[config.mk]
export PLATFORM = asap7
export DESIGN_NAME = accum_dump_ctrl
export DESIGN_NICKNAME = d
export VERILOG_FILES = /design/src/rtl/accum_dump_ctrl.sv
export SDC_FILE = /design/constraint.sdc
export NUM_CORES = 1
export LEC_CHECK = 0
export BUFFER_PORTS_ARGS = -buffer_cell BUFx2_ASAP7_75t_R
export CAP_MARGIN = 20
export CORE_UTILIZATION = 30
export CORNER = BC
export CTS_CLUSTER_DIAMETER = 5
export DETAILED_ROUTE_END_ITERATION = 10
export PLACE_DENSITY_LB_ADDON = 0.1
export SLEW_MARGIN = 20
export SYNTH_ARGS = -nofsm -noshare
export SYNTH_HDL_FRONTEND = slang
export SYNTH_SLANG_ARGS = --single-unit
[constraint.sdc]
# times in ps, capacitances in fF
create_clock -name clk -period 270 [get_ports clk]
set_input_delay 27 -clock clk [delete_from_list [all_inputs] [get_ports clk]]
set_output_delay 27 -clock clk [all_outputs]
set_load 1 [all_outputs]
[src/rtl/accum_dump_ctrl.sv]
// Dump controller for a GPS tracking channel: arms on start, aligns to C/A code epochs and
// emits accumulator deltas every N code periods. Define DUMP_OVERRUN_COUNT_EN to add overrun_count.
module accum_dump_ctrl #(
  parameter int ACC_WIDTH    = 16,
  parameter int PERIOD_WIDTH = 2
) (
  input  logic                    clk,
  input  logic                    reset,
  input  logic                    start,
  input  logic                    stop,
  input  logic [4:0]              prn_in,
  input  logic [PERIOD_WIDTH-1:0] period_in,
  input  logic [9:0]              code_shift,
  input  logic [ACC_WIDTH-1:0]    accumulator,
  output logic                    track_enable,
  output logic [4:0]              track_prn,
  output logic [ACC_WIDTH-1:0]    dump_data,
  output logic                    dump_valid,
  input  logic                    dump_ready,
  output logic                    overrun,
`ifdef DUMP_OVERRUN_COUNT_EN
  output logic [7:0]              overrun_count,
`endif
  output logic                    busy
);

  typedef enum logic [1:0] {IDLE, ARM, ACCUM} state_t;

  state_t                  state_reg, state_next;
  logic [1:0]              run_sync_reg;
  logic                    run_ok;
  logic [9:0]              prev_cs_reg;
  logic                    epoch;
  logic [ACC_WIDTH-1:0]    base_reg;
  logic [ACC_WIDTH-1:0]    data_reg;
  logic                    valid_reg;
  logic                    overrun_reg;
  logic [4:0]              prn_reg;
  logic [PERIOD_WIDTH-1:0] period_reg;
  logic [PERIOD_WIDTH-1:0] count_reg;
  logic [PERIOD_WIDTH-1:0] count_inc;
  logic                    dump_hit;
  logic                    start_accept;
  logic                    base_load;
  logic                    count_step;
  logic                    dump_epoch;
  logic                    dump_drop;

  // Reset asserts asynchronously but releases the FSM only after two clean clock edges.
  always_ff @(posedge clk or posedge reset) begin
    if (reset) run_sync_reg <= 2'b00;
    else       run_sync_reg <= {run_sync_reg[0], 1'b1};
  end
  assign run_ok = run_sync_reg[1];

  assign epoch     = (code_shift == '0) && (prev_cs_reg != '0);
  assign count_inc = count_reg + PERIOD_WIDTH'(1);
  assign dump_hit  = (count_inc == period_reg);
  assign dump_drop = valid_reg && !dump_ready;

  always_ff @(posedge clk or posedge reset) begin
    if (reset) state_reg <= IDLE;
    else       state_reg <= state_next;
  end

  // Stop wins over both start and an epoch landing in the same cycle.
  always_comb begin
    state_next   = state_reg;
    start_accept = 1'b0;
    base_load    = 1'b0;
    count_step   = 1'b0;
    dump_epoch   = 1'b0;
    track_enable = (state_reg != IDLE);
    busy         = (state_reg != IDLE);
    case (state_reg)
      IDLE: begin
        if (start && !stop && run_ok) begin
          state_next   = ARM;
          start_accept = 1'b1;
        end
      end
      ARM: begin
        if (stop) begin
          state_next = IDLE;
        end else if (epoch) begin
          state_next = ACCUM;
          base_load  = 1'b1;
        end
      end
      ACCUM: begin
        if (stop) begin
          state_next = IDLE;
        end else if (epoch) begin
          if (dump_hit) dump_epoch = 1'b1;
          else          count_step = 1'b1;
        end
      end
      default: state_next = IDLE;
    endcase
  end

  always_ff @(posedge clk or posedge reset) begin
    if (reset) begin
      prev_cs_reg <= '0;
      base_reg    <= '0;
      data_reg    <= '0;
      valid_reg   <= 1'b0;
      overrun_reg <= 1'b0;
      prn_reg     <= '0;
      period_reg  <= '0;
      count_reg   <= '0;
    end else begin
      prev_cs_reg <= code_shift;
      if (start_accept) begin
        prn_reg     <= prn_in;
        period_reg  <= (period_in == '0) ? PERIOD_WIDTH'(1) : period_in;
        count_reg   <= '0;
        overrun_reg <= 1'b0;
      end
      if (base_load) begin
        base_reg  <= accumulator;
        count_reg <= '0;
      end
      if (count_step) count_reg <= count_inc;
      // Base always advances so the next period stays aligned even when this dump is dropped.
      if (dump_epoch) begin
        base_reg  <= accumulator;
        count_reg <= '0;
        if (dump_drop) begin
          overrun_reg <= 1'b1;
        end else begin
          data_reg  <= accumulator - base_reg;
          valid_reg <= 1'b1;
        end
      end else if (valid_reg && dump_ready) begin
        valid_reg <= 1'b0;
      end
    end
  end

`ifdef DUMP_OVERRUN_COUNT_EN
  logic [7:0] ocnt_reg;

  always_ff @(posedge clk or posedge reset) begin
    if (reset) begin
      ocnt_reg <= '0;
    end else if (start_accept) begin
      ocnt_reg <= '0;
    end else if (dump_epoch && dump_drop && (ocnt_reg != 8'hFF)) begin
      ocnt_reg <= ocnt_reg + 8'd1;
    end
  end
  assign overrun_count = ocnt_reg;
`endif

  assign track_prn  = prn_reg;
  assign dump_data  = data_reg;
  assign dump_valid = valid_reg;
  assign overrun    = overrun_reg;

endmodule

Word-level counts from Yosys, hierarchy flattened:

Cells that the tools add are included.

* bits in registers: 57
* latch bits: 0
* bits in writable memories: 0
* memory bits (read-only): 0
* input bits: 38
* output and inout bits: 25
* logic and storage cells: 69
* memories: 0

* add/subtract/negate cells: 2
* $mul: 0
* divide/modulo/power cells: 0
* order comparisons: 0
* equal/unequal tests: 7
* shift operators: 0
* muxes and demuxes: 31
* bitwise operators: 1
* reductions and logical operators: 18

Operators with widths (number)
* 16-bit two-way mux: 2
* 1-bit two-way mux: 19
* 2-bit two-way mux: 9
* 16-bit subtractor: 1
* 10-bit logical NOT: 1
* 10-bit nonzero test: 1
* 2-bit != test (second input constant): 3
* 2-bit one-hot mux with 3 select lines: 1
* 2-bit nonzero test: 3
* 1-bit logical AND: 5
* 2-bit logical NOT: 2
* 2-bit AND reduction: 2
* 4-bit nonzero test: 1
* 3-bit != test (second input constant): 1
* 3-bit AND reduction: 1
* 2-bit by 1-bit adder with 2-bit output (second input constant): 1
* 2-bit by 1-bit equality test with 1-bit output (second input constant): 1
* 2-bit equality test: 1
* 2-bit equality test (second input constant): 1
* 1-bit logical NOT: 2
* 1-bit NOT: 1

Longest topological paths before layout:

Gate-level depths: netlist of run 1.

* depth in word-level cells: 9
* depth in mapped cells: 8
* depth with buffers taken out: 8

Worst setup path after synthesis of run 1:

Ideal clock, no wire load.

* path kind: reg2reg
* from: register base_reg[1]
* to: register data_reg[12], in the netlist dump_data[12]
* library setup time: 14.6 ps
* arrival: 201.1 ps
* data required time: 255.4 ps
* path slack: 54.3 ps
* cell stages (with the launch flop): 9
* path buffers: 0
* clock period less this slack: 215.7 ps
* path through: DFFASRHQNx1 INVx1 FAx1 AO21x1 AO221x1 AO31x2 AO21x1 XOR2x2 OA21x2

* cells in the longest elaborated chain, start to end: 1

Ends and longest elaborated chain
* start, declared: RTL line 34 `logic [ACC_WIDTH-1:0] base_reg;`
* start signal, assigned: RTL line 121 `base_reg <= accumulator;`
* start signal, assigned: RTL line 127 `base_reg <= accumulator;`
* 16-bit subtractor: RTL line 132 `data_reg <= accumulator - base_reg;`
* end signal, assigned: RTL line 132
* end, declared: RTL line 35 `logic [ACC_WIDTH-1:0] data_reg;`

Every way passes these cells.
A chain may end at the register's enable or synchronous reset.

Final worst setup path of run 1:

* from: register base_reg[0]
* to: register data_reg[14], in the netlist dump_data[14]

Same word-level chain as after synthesis.

==> results of run 1 <==
==> cell usage after synthesis (all sizes together) <==
cell / count
FA: 1
AOI21: 3
TIEHI: 1
NAND2: 37
OA31: 2
OA21: 38
AO21: 14
XNOR2: 5
AO221: 4
XOR2: 22
MAJ: 3
AO22: 5
INV: 36
AND2: 17
BUF: 10
OAI21: 2
OR4: 6
AO31: 2
NAND3: 2
AOI211: 5
AND4: 5
OA211: 14
OR3: 12
NOR3: 3
OA22: 1
AO211: 2
AND3: 7
NOR2: 9
OR2: 11
DFFASRHQN: 57
==> layout make-up <==
type / instances / area (sq um) / area share (%)
Inverter: 36 / 1.57 / 2.47
Multi-Input combinational cell: 232 / 25.9 / 40.7
Tie cell: 58 / 2.54 / 3.99
Clock inverter: 2 / 0.146 / 0.229
Timing Repair Buffer: 102 / 7.60 / 11.9
Tap cell: 94 / 2.74 / 4.31
Clock buffer: 13 / 1.52 / 2.38
Sequential cell: 57 / 21.6 / 33.9
==> path summary, 6_finish.rpt <==
check,from,endpoint,depth (start not counted)
min,accumulator[12],base_reg[12],2
max in group asynchronous,reset,base_reg[6],3
max,base_reg[0],dump_data[14],8
max reg2reg,base_reg[0],dump_data[14],8
min reg2reg,run_sync_reg[0],run_sync_reg[1],1
min in group asynchronous,reset,dump_data[13],3
==> what timing repair did <==
action | 4_1_cts | 5_1_grt
resized for setup | 0 | 0
hold buffers | 37 | 0
endpoints found under the hold margin | 27 | 0
==> per-stage QoR <==
stage / power, uW / worst slack [ps] / utilization (%) / instance area [sq um] / instances
global route: 676 / 29.9 / 38.9 / 63.7 / 594
global placement: 394 / 40.6 / 36.2 / 59.3 / 542
detailed placement: 394 / 39.1 / 36.2 / 59.3 / 542
floorplan: 362 / 54.3 / - / 52.7 / 393
CTS: 661 / 38.5 / 38.9 / 63.7 / 594
finish: 652 / 38.6 / 38.9 / 63.7 / 594
==> cell families (layout without fill, tap and decap cells) <==
group,after synthesis,count (layout)
AND/OR/NAND/NOR,109,109
AO/OA/AOI/OAI,92,92
flip-flops,57,57
buffers and inverters,46,153
XOR/XNOR,27,27
adder cells (fa/ha/maj),4,4
other,1,58
==> metal layers <==
layer  vias to the layer above  track usage (%)  part of all wire (%)
M4                          46             1.72                   5.3
M6                           0                0                     0
M7                           -                0                     0
M1                        1403                -                     -
M3                         133             9.29                    41
M5                           0             2.98                   4.9
M2                        1977             14.2                    48
==> power breakdown <==
part | total, uW | internal, uW | switching (uW)
Sequential | 283 | 276 | 6.59
Combinational | 115 | 58.0 | 57.5
Clock | 254 | 137 | 117
Total | 652 | 471 | 181
==> results.sh, run 1 <==
export IMPL_status="complete, no violations"
export IMPL_cts_root_buffer="BUFx4"
export IMPL_dr_wl_m4_microns=51
export IMPL_synth_xor_area_share_pct=8.63
export IMPL_setup_viol=0
export IMPL_n_antenna_cell=0
export IMPL_fmax_mhz=4320
export IMPL_finalHoldViolCount=0
export IMPL_layout_drive_gt1_share_pct=46.8
export IMPL_synth_comb_area_leader="compound AO/OA/AOI/OAI gates"
export IMPL_vias_per_cell=5.99
export IMPL_wirelength_microns=971
export IMPL_synth_top_cell_area_share_pct=43.1
export IMPL_path_clk_slew_ps=15
export IMPL_cts_buffers_inserted=9
export IMPL_finalSetupTns_ps=0
export IMPL_core_area_sq_um=164
export IMPL_synth_compound_area_share_pct=21.8
export IMPL_critPathMaxFanout=4
export IMPL_gp_congestion=0.533
export IMPL_clock_latency_ps=46
export IMPL_start_kind="flop"
export IMPL_cp_data_arrival_time_ps=264
export IMPL_cts_tree="built"
export IMPL_synth_distinct_cells=33
export IMPL_drv_cap=0
export IMPL_timing_final_crit_share_pct=85.7
export IMPL_synth_seq_area_share_pct=43.1
export IMPL_grt_pass1_wl_mm=1.62
export IMPL_critical_path_required_ps=302
export IMPL_pin_count=63
export IMPL_critPathKind="reg -> reg"
export IMPL_mostFrequentLayoutCell="BUFx2"
export IMPL_cp_top_family="compound AO/OA/AOI/OAI gates"
export IMPL_firstDrtPassIters=3
export IMPL_fillers=880
export IMPL_synthSimpleGateAreaFrac_pct=20.0
export IMPL_slew_viol_final=0
export IMPL_hp_class="in -> reg"
export IMPL_cts_buffer_depth=2
export IMPL_htree_levels=3
export IMPL_cts_setup_buffers=0
export IMPL_start_util_pct=30.6
export IMPL_rsz0062_at_grt="no"
export IMPL_syn_avg_cell_area_sq_um=0.149
export IMPL_wl_m2_microns=469
export IMPL_final_cell_mix="BUFx2 (100), TIEHIx1 (58), DFFASRHQNx1 (57), OA21x2 (38), NAND2x1 (37)"
export IMPL_drcViolationCount=0
export IMPL_syn_inst=336
export IMPL_crit_chain="NOR2x1 -> FAx1 -> AO21x1 -> AO221x1 -> AND2x2 -> AOI211x1 -> XOR2x2 -> OA21x2"
export IMPL_cp_end_kind="flop"
export IMPL_p_leak_uw=0.0384
export IMPL_cp_num_buf_inv=0
export IMPL_yosysWarningCount=1
export IMPL_post_dp_hpwl_microns=723
export IMPL_wl_m3_microns=402
export IMPL_dieWidth_microns=14.9
export IMPL_grt_pass1_vias=3407
export IMPL_antenna_left=0
export IMPL_tightest_slew_ps=138
export IMPL_vias=3559
export IMPL_yosys_area_top_type="DFFASRHQNx1"
export IMPL_syn_to_final_growth_pct=26.8
export IMPL_power_density_mw_per_mm2=10200
export IMPL_fin_hold_ws_ps=2.97
export IMPL_fin_crit_ps=231
export IMPL_synthAdderAreaFrac_pct=1.19
export IMPL_grt_max_degree=58
export IMPL_cp_slowest_cell="DFFASRHQNx1"
export IMPL_vdd_ir_drop_max_uv=2310
export IMPL_floorplan_rows=47
export IMPL_synth_area_leaders="DFFASRHQNx1 (43%), OA21x2 (7.7%), XOR2x2 (7.0%)"
export IMPL_cts_sinks=57
export IMPL_grt_overflow=0
export IMPL_fin_worst_skew_ps=2.76
export IMPL_grt_usage_pct=5.68
export IMPL_syn_area_sq_um=50.2
export IMPL_wl_per_cell_microns=1.63
export IMPL_final_nets=535
export IMPL_relSlewSlack_pct=56.8
export IMPL_port_buffers=62
export IMPL_die_h_microns=14.9
export IMPL_synth_seq_cells=57
export IMPL_dieArea_sq_um=223
export IMPL_rrSetupSlack_ps=39
export IMPL_drt_iter0_drc=87
export IMPL_slowest_delay_ps=56
(Power assumes the default switching activity.)
==> run 2: changes to the inputs <==
--- a/config.mk
+++ b/config.mk
@@ -13,3 +13,2 @@
 export DETAILED_ROUTE_END_ITERATION = 10
-export PLACE_DENSITY_LB_ADDON = 0.1
 export SLEW_MARGIN = 20
==> constraint.sdc (replaced) <==
# times in ps, capacitances in fF
create_clock -name clk -period 270 [get_ports clk]
set_input_delay 40.5 -clock clk [delete_from_list [all_inputs] [get_ports clk]]
set_output_delay 40.5 -clock clk [all_outputs]
set_load 1 [all_outputs]
==> results.sh, run 2 (synthesis results as in run 1) <==
export IMPL_status="complete, no violations"
export IMPL_pin_count=63
export IMPL_fin_worst_skew_ps=3.36
export IMPL_grt_usage_pct=5.20
export IMPL_relSlewSlack_pct=49.9
export IMPL_critPathKind="reg -> reg"
export IMPL_finalSetupTns_ps=0
export IMPL_antenna_left=0
export IMPL_dieWidth_microns=14.9
export IMPL_grt_pass1_wl_mm=1.51
export IMPL_hold_depth=2
export IMPL_mostFrequentLayoutCell="BUFx2"
export IMPL_wirelength_microns=906
export IMPL_r2r_cells=8
export IMPL_layout_drive_gt1_share_pct=44.0
export IMPL_die_h_microns=14.9
export IMPL_gp_congestion=0.536
export IMPL_fin_crit_ps=229
export IMPL_final_nets=509
export IMPL_htree_levels=3
export IMPL_p_leak_uw=0.0375
export IMPL_path_clk_slew_ps=16
export IMPL_cp_data_arrival_time_ps=261
export IMPL_cp_end_kind="flop"
export IMPL_cts_root_buffer="BUFx4"
export IMPL_clockPowerShare_pct=41.8
export IMPL_regArea_sq_um=21.6
export IMPL_floorplan_rows=47
export IMPL_final_cell_mix="BUFx2 (74), TIEHIx1 (58), DFFASRHQNx1 (57), OA21x2 (38), NAND2x1 (37)"
export IMPL_critical_path_required_ps=302
export IMPL_hp_class="in -> reg"
export IMPL_cts_sinks=57
export IMPL_grt_pass1_vias=3189
export IMPL_placed_area_sq_um=59.3
export IMPL_timing_final_crit_share_pct=85.0
export IMPL_fmax_mhz=4360
export IMPL_vdd_ir_drop_max_uv=3070
export IMPL_n_antenna_cell=0
export IMPL_fillers=811
export IMPL_power_density_mw_per_mm2=10800
export IMPL_internal_power_uw=484
export IMPL_post_dp_hpwl_microns=706
export IMPL_critPathMaxFanout=4
export IMPL_start_util_pct=30.6
export IMPL_dieArea_sq_um=223
export IMPL_syn_to_final_growth_pct=23.5
export IMPL_start_kind="flop"
export IMPL_vias=3367
export IMPL_port_buffers=62
export IMPL_drt_iter0_drc=81
export IMPL_cts_tree="built"
export IMPL_setup_viol=0
export IMPL_tightest_slew_ps=160
export IMPL_grt_overflow=0
export IMPL_wl_per_cell_microns=1.59
export IMPL_cts_buffers_inserted=9
export IMPL_final_core_util_pct=37.8
export IMPL_drcViolationCount=0
export IMPL_clock_latency_ps=46
export IMPL_grt_max_degree=58
export IMPL_seqPwrFrac_pct=42.2
export IMPL_final_area_sq_um=62.0
export IMPL_firstDrtPassIters=5
export IMPL_vias_per_cell=5.92
export IMPL_drv_cap=0
export IMPL_p_switching_uw=185
export IMPL_multi_input_comb_area_sq_um=25.9
export IMPL_combPwrFrac_pct=16.0
export IMPL_rsz0062_at_grt="no"
export IMPL_slew_viol_final=0
export IMPL_cts_buffer_depth=2
export IMPL_core_area_sq_um=164
export IMPL_cts_setup_buffers=0
export IMPL_finalHoldViolCount=0
export IMPL_swShare_pct=27.6
[run 2: repair_timing]
item,CTS,global route
resized for setup,0,0
endpoints found under the hold margin,10,1
hold buffers,10,1
[run 2: layout make-up]
| type | instances | area share [%] |
|---|---|---|
| well taps | 94 | 4.42 |
| multi-input cells | 232 | 41.8 |
| tie cells | 58 | 4.09 |
| clock buffers | 13 | 2.63 |
| inverters | 36 | 2.54 |
| clock inverters | 3 | 0.400 |
| repair buffers | 76 | 9.20 |
| flip-flops and latches | 57 | 34.9 |
[run 2: metal layers]
metal / GRT usage (%) / vias up / wire (microns)
M2: 12.0 / 1820 / 376
M4: 1.72 / 57 / 61
M3: 9.08 / 138 / 411
M7: 0 / - / 0
M1: - / 1352 / -
M5: 2.92 / 0 / 56
M6: 0 / 0 / 0
[run 2: final timing paths]
path	slack, ps	to	start
hold reg to reg	30	run_sync_reg[1]	run_sync_reg[0]
setup reg to reg	41	dump_data[12]	base_reg[1]
hold / removal	4	prev_cs_reg[3]	code_shift[3]
setup / recovery	41	dump_data[12]	base_reg[1]
max in group asynchronous	202	state_reg[1]	reset
min in group asynchronous	25	dump_data[0]	reset
[run 2: per-stage QoR]
step                      setup slack [ps]  hold WS, ps  std cells  power, uW
final                                 40.5         4.31        569        669
after global placement                29.6         31.0        542        392
after global routing                  32.3         1.17        569        692
after detailed placement              28.0         31.3        542        393
after floorplan                       50.2         30.5        393        362
after CTS                             39.2        0.738        568        676
[run 2: power groups by stage]
stage	clock (uW)	combinational, uW	sequential [uW]
after detailed placement	0	104	289
after CTS	286	107	283
final	280	107	283
after floorplan	0	72.1	290
after global routing	296	113	283
after global placement	0	103	289
[run 2: critical path: stages (launching register included)]
cell	delay (ps)
DFFASRHQNx1	54
INVx1	18
FAx1	21
AO21x1	21
AO221x1	26
AO31x2	18
AO21x1	17
XOR2x2	24
OA21x2	15
==> run 3: changes to the inputs <==
- clock period: 270 -> 220 ps (I/O delays scaled with it)
==> results.sh, run 3 (synthesis results as in run 1) <==
export IMPL_grt_overflow=0
export IMPL_hold_depth=2
export IMPL_vias=3509
export IMPL_timing_final_crit_share_pct=98.1
export IMPL_dieArea_sq_um=223
export IMPL_fillers=855
export IMPL_syn_to_final_growth_pct=29.4
export IMPL_p_switching_uw=253
export IMPL_fin_ws_ps=4.25
export IMPL_multi_input_comb_area_sq_um=26.0
export IMPL_cp_data_arrival_time_ps=248
export IMPL_tightest_slew_ps=103
export IMPL_layout_drive_gt1_share_pct=47.9
export IMPL_grt_usage_pct=5.37
export IMPL_crit_chain="NOR2x1 -> FAx1 -> AO21x1 -> AO221x1 -> AO31x2 -> AO21x1 -> XOR2x2 -> OA21x2"
export IMPL_grt_util_m2_pct=12.2
export IMPL_clock_latency_ps=47
export IMPL_slowest_delay_ps=47
export IMPL_crit_top_cell="AO21x1"
export IMPL_cts_buffers_inserted=9
export IMPL_wl_m2_microns=400
export IMPL_post_dp_hpwl_microns=725
export IMPL_fmax_mhz=4640
export IMPL_fin_worst_skew_ps=3.84
export IMPL_vdd_ir_drop_max_uv=2870
export IMPL_start_kind="flop"
export IMPL_placed_area_sq_um=60.8
export IMPL_relSlewSlack_pct=67.8
export IMPL_internal_power_uw=557
export IMPL_dieWidth_microns=14.9
export IMPL_rsz0062_at_grt="yes"
export IMPL_firstDrtPassIters=3
export IMPL_mostFrequentLayoutCell="BUFx2"
export IMPL_pre_cts_slack_ps=-5.64
export IMPL_power_density_mw_per_mm2=12500
export IMPL_seqPwrFrac_pct=42.7
export IMPL_vias_per_cell=5.84
export IMPL_busiest_layer="M2"
export IMPL_final_area_sq_um=65.0
export IMPL_dr_wl_m4_microns=50
export IMPL_use_m3_pct=9.97
export IMPL_cp_end_kind="flop"
export IMPL_swShare_pct=31.2
export IMPL_wl_m3_microns=458
export IMPL_path_clk_slew_ps=17
export IMPL_wl_per_cell_microns=1.59
export IMPL_power_uw=810
export IMPL_final_nets=541
export IMPL_finalHoldViolCount=0
export IMPL_pin_count=63
export IMPL_regArea_sq_um=21.6
export IMPL_critPathKind="reg -> reg"
export IMPL_port_buffers=62
export IMPL_floorplan_rows=47
export IMPL_drt_iter0_drc=57
export IMPL_grt_pass1_vias=3431
export IMPL_final_cell_mix="BUFx2 (86), TIEHIx1 (58), DFFASRHQNx1 (57), OA21x2 (38)"
export IMPL_grt_pass1_wl_mm=1.56
export IMPL_critical_path_required_ps=252
export IMPL_drcViolationCount=0
export IMPL_critPathMaxFanout=3
export IMPL_combPwrFrac_pct=17.6
export IMPL_start_util_pct=30.6
export IMPL_fin_hold_ws_ps=3.55
export IMPL_cts_root_buffer="BUFx4"
export IMPL_grt_max_degree=58
export IMPL_hp_class="in -> reg"
export IMPL_clockPowerShare_pct=39.8
export IMPL_cts_sinks=57
export IMPL_cp_slowest_cell="DFFASRHQNx1"
export IMPL_drv_cap=0
export IMPL_core_area_sq_um=164
export IMPL_slew_viol_final=0
export IMPL_antenna_left=0
export IMPL_cts_tree="built"
export IMPL_cts_buffer_depth=2
export IMPL_r2r_cells=8
export IMPL_gp_congestion=0.540
export IMPL_p_leak_uw=0.0407
export IMPL_wirelength_microns=957
export IMPL_final_core_util_pct=39.7
export IMPL_grtUsagem4_pct=1.65
export IMPL_die_h_microns=14.9
export IMPL_status="complete, no violations"
export IMPL_fin_crit_ps=216
export IMPL_htree_levels=3
export IMPL_n_antenna_cell=0
export IMPL_setup_viol=0
## run 3: cell count changes in the layout (fill, tap and decap cells not counted), moves of 2 or more
cell	delta
BUFx2	+12
INVx4	+3
INVx3	-2
BUFx3	+17
## run 3: area by class of cell
cell class | instances | share of cell area, %
multi-input combinational | 232 | 40.0
sequential | 57 | 33.3
timing repair buffer | 108 | 13.2
tap | 94 | 4.22
tie | 58 | 3.91
inverter | 36 | 2.42
clock buffer | 10 | 1.77
clock inverter | 6 | 1.21
## run 3: repair_timing
item	4_1_cts	5_1_grt
setup buffers	0	2
hold endpoints to repair	13	1
endpoints found under the setup margin	0	16
hold buffers	23	1
resized for setup	0	6
## run 3: worst paths after layout
check                      slack, ps         endpoint            start
min in group asynchronous          6     dump_data[0]            reset
max reg2reg                        4    dump_data[12]      base_reg[0]
min                                4      base_reg[8]   accumulator[8]
max                                4    dump_data[12]      base_reg[0]
min reg2reg                       30  run_sync_reg[1]  run_sync_reg[0]
max in group asynchronous        183     base_reg[13]            reset
## run 3: worst max-delay path: cells and delay by family (launching register included)
kind / cells / cell delay [ps]
XOR/XNOR: 1 / 24
AND/OR/NAND/NOR: 1 / 14
AO/OA/AOI/OAI: 5 / 93
adder cells (fa/ha/maj): 1 / 23
flip-flops: 1 / 47
## run 3: through the flow
step                      std cells  setup TNS [ps]
after detailed placement        558           -36.7
after CTS                       597               0
final                           601               0
after global routing            601           -7.94
after global placement          558           -8.19
after floorplan                 393               0
## run 3: power by group through the flow
stage          logic, uW  clock network [uW]  registers (uW)
3_5_place_dp         130                   0             355
5_1_grt              150                 341             346
4_1_cts              139                 328             346
3_3_place_gp         129                   0             354
6_report             142                 322             346
2_1_floorplan       88.5                   0             355
## run 3: metal layers
| layer | up-vias | part of all wire, % |
|---|---|---|
| M5 | 0 | 5.0 |
| M6 | 0 | 0 |
| M4 | 52 | 5.2 |
| M7 | - | 0 |
| M1 | 1416 | - |
| M3 | 126 | 48 |
| M2 | 1915 | 42 |
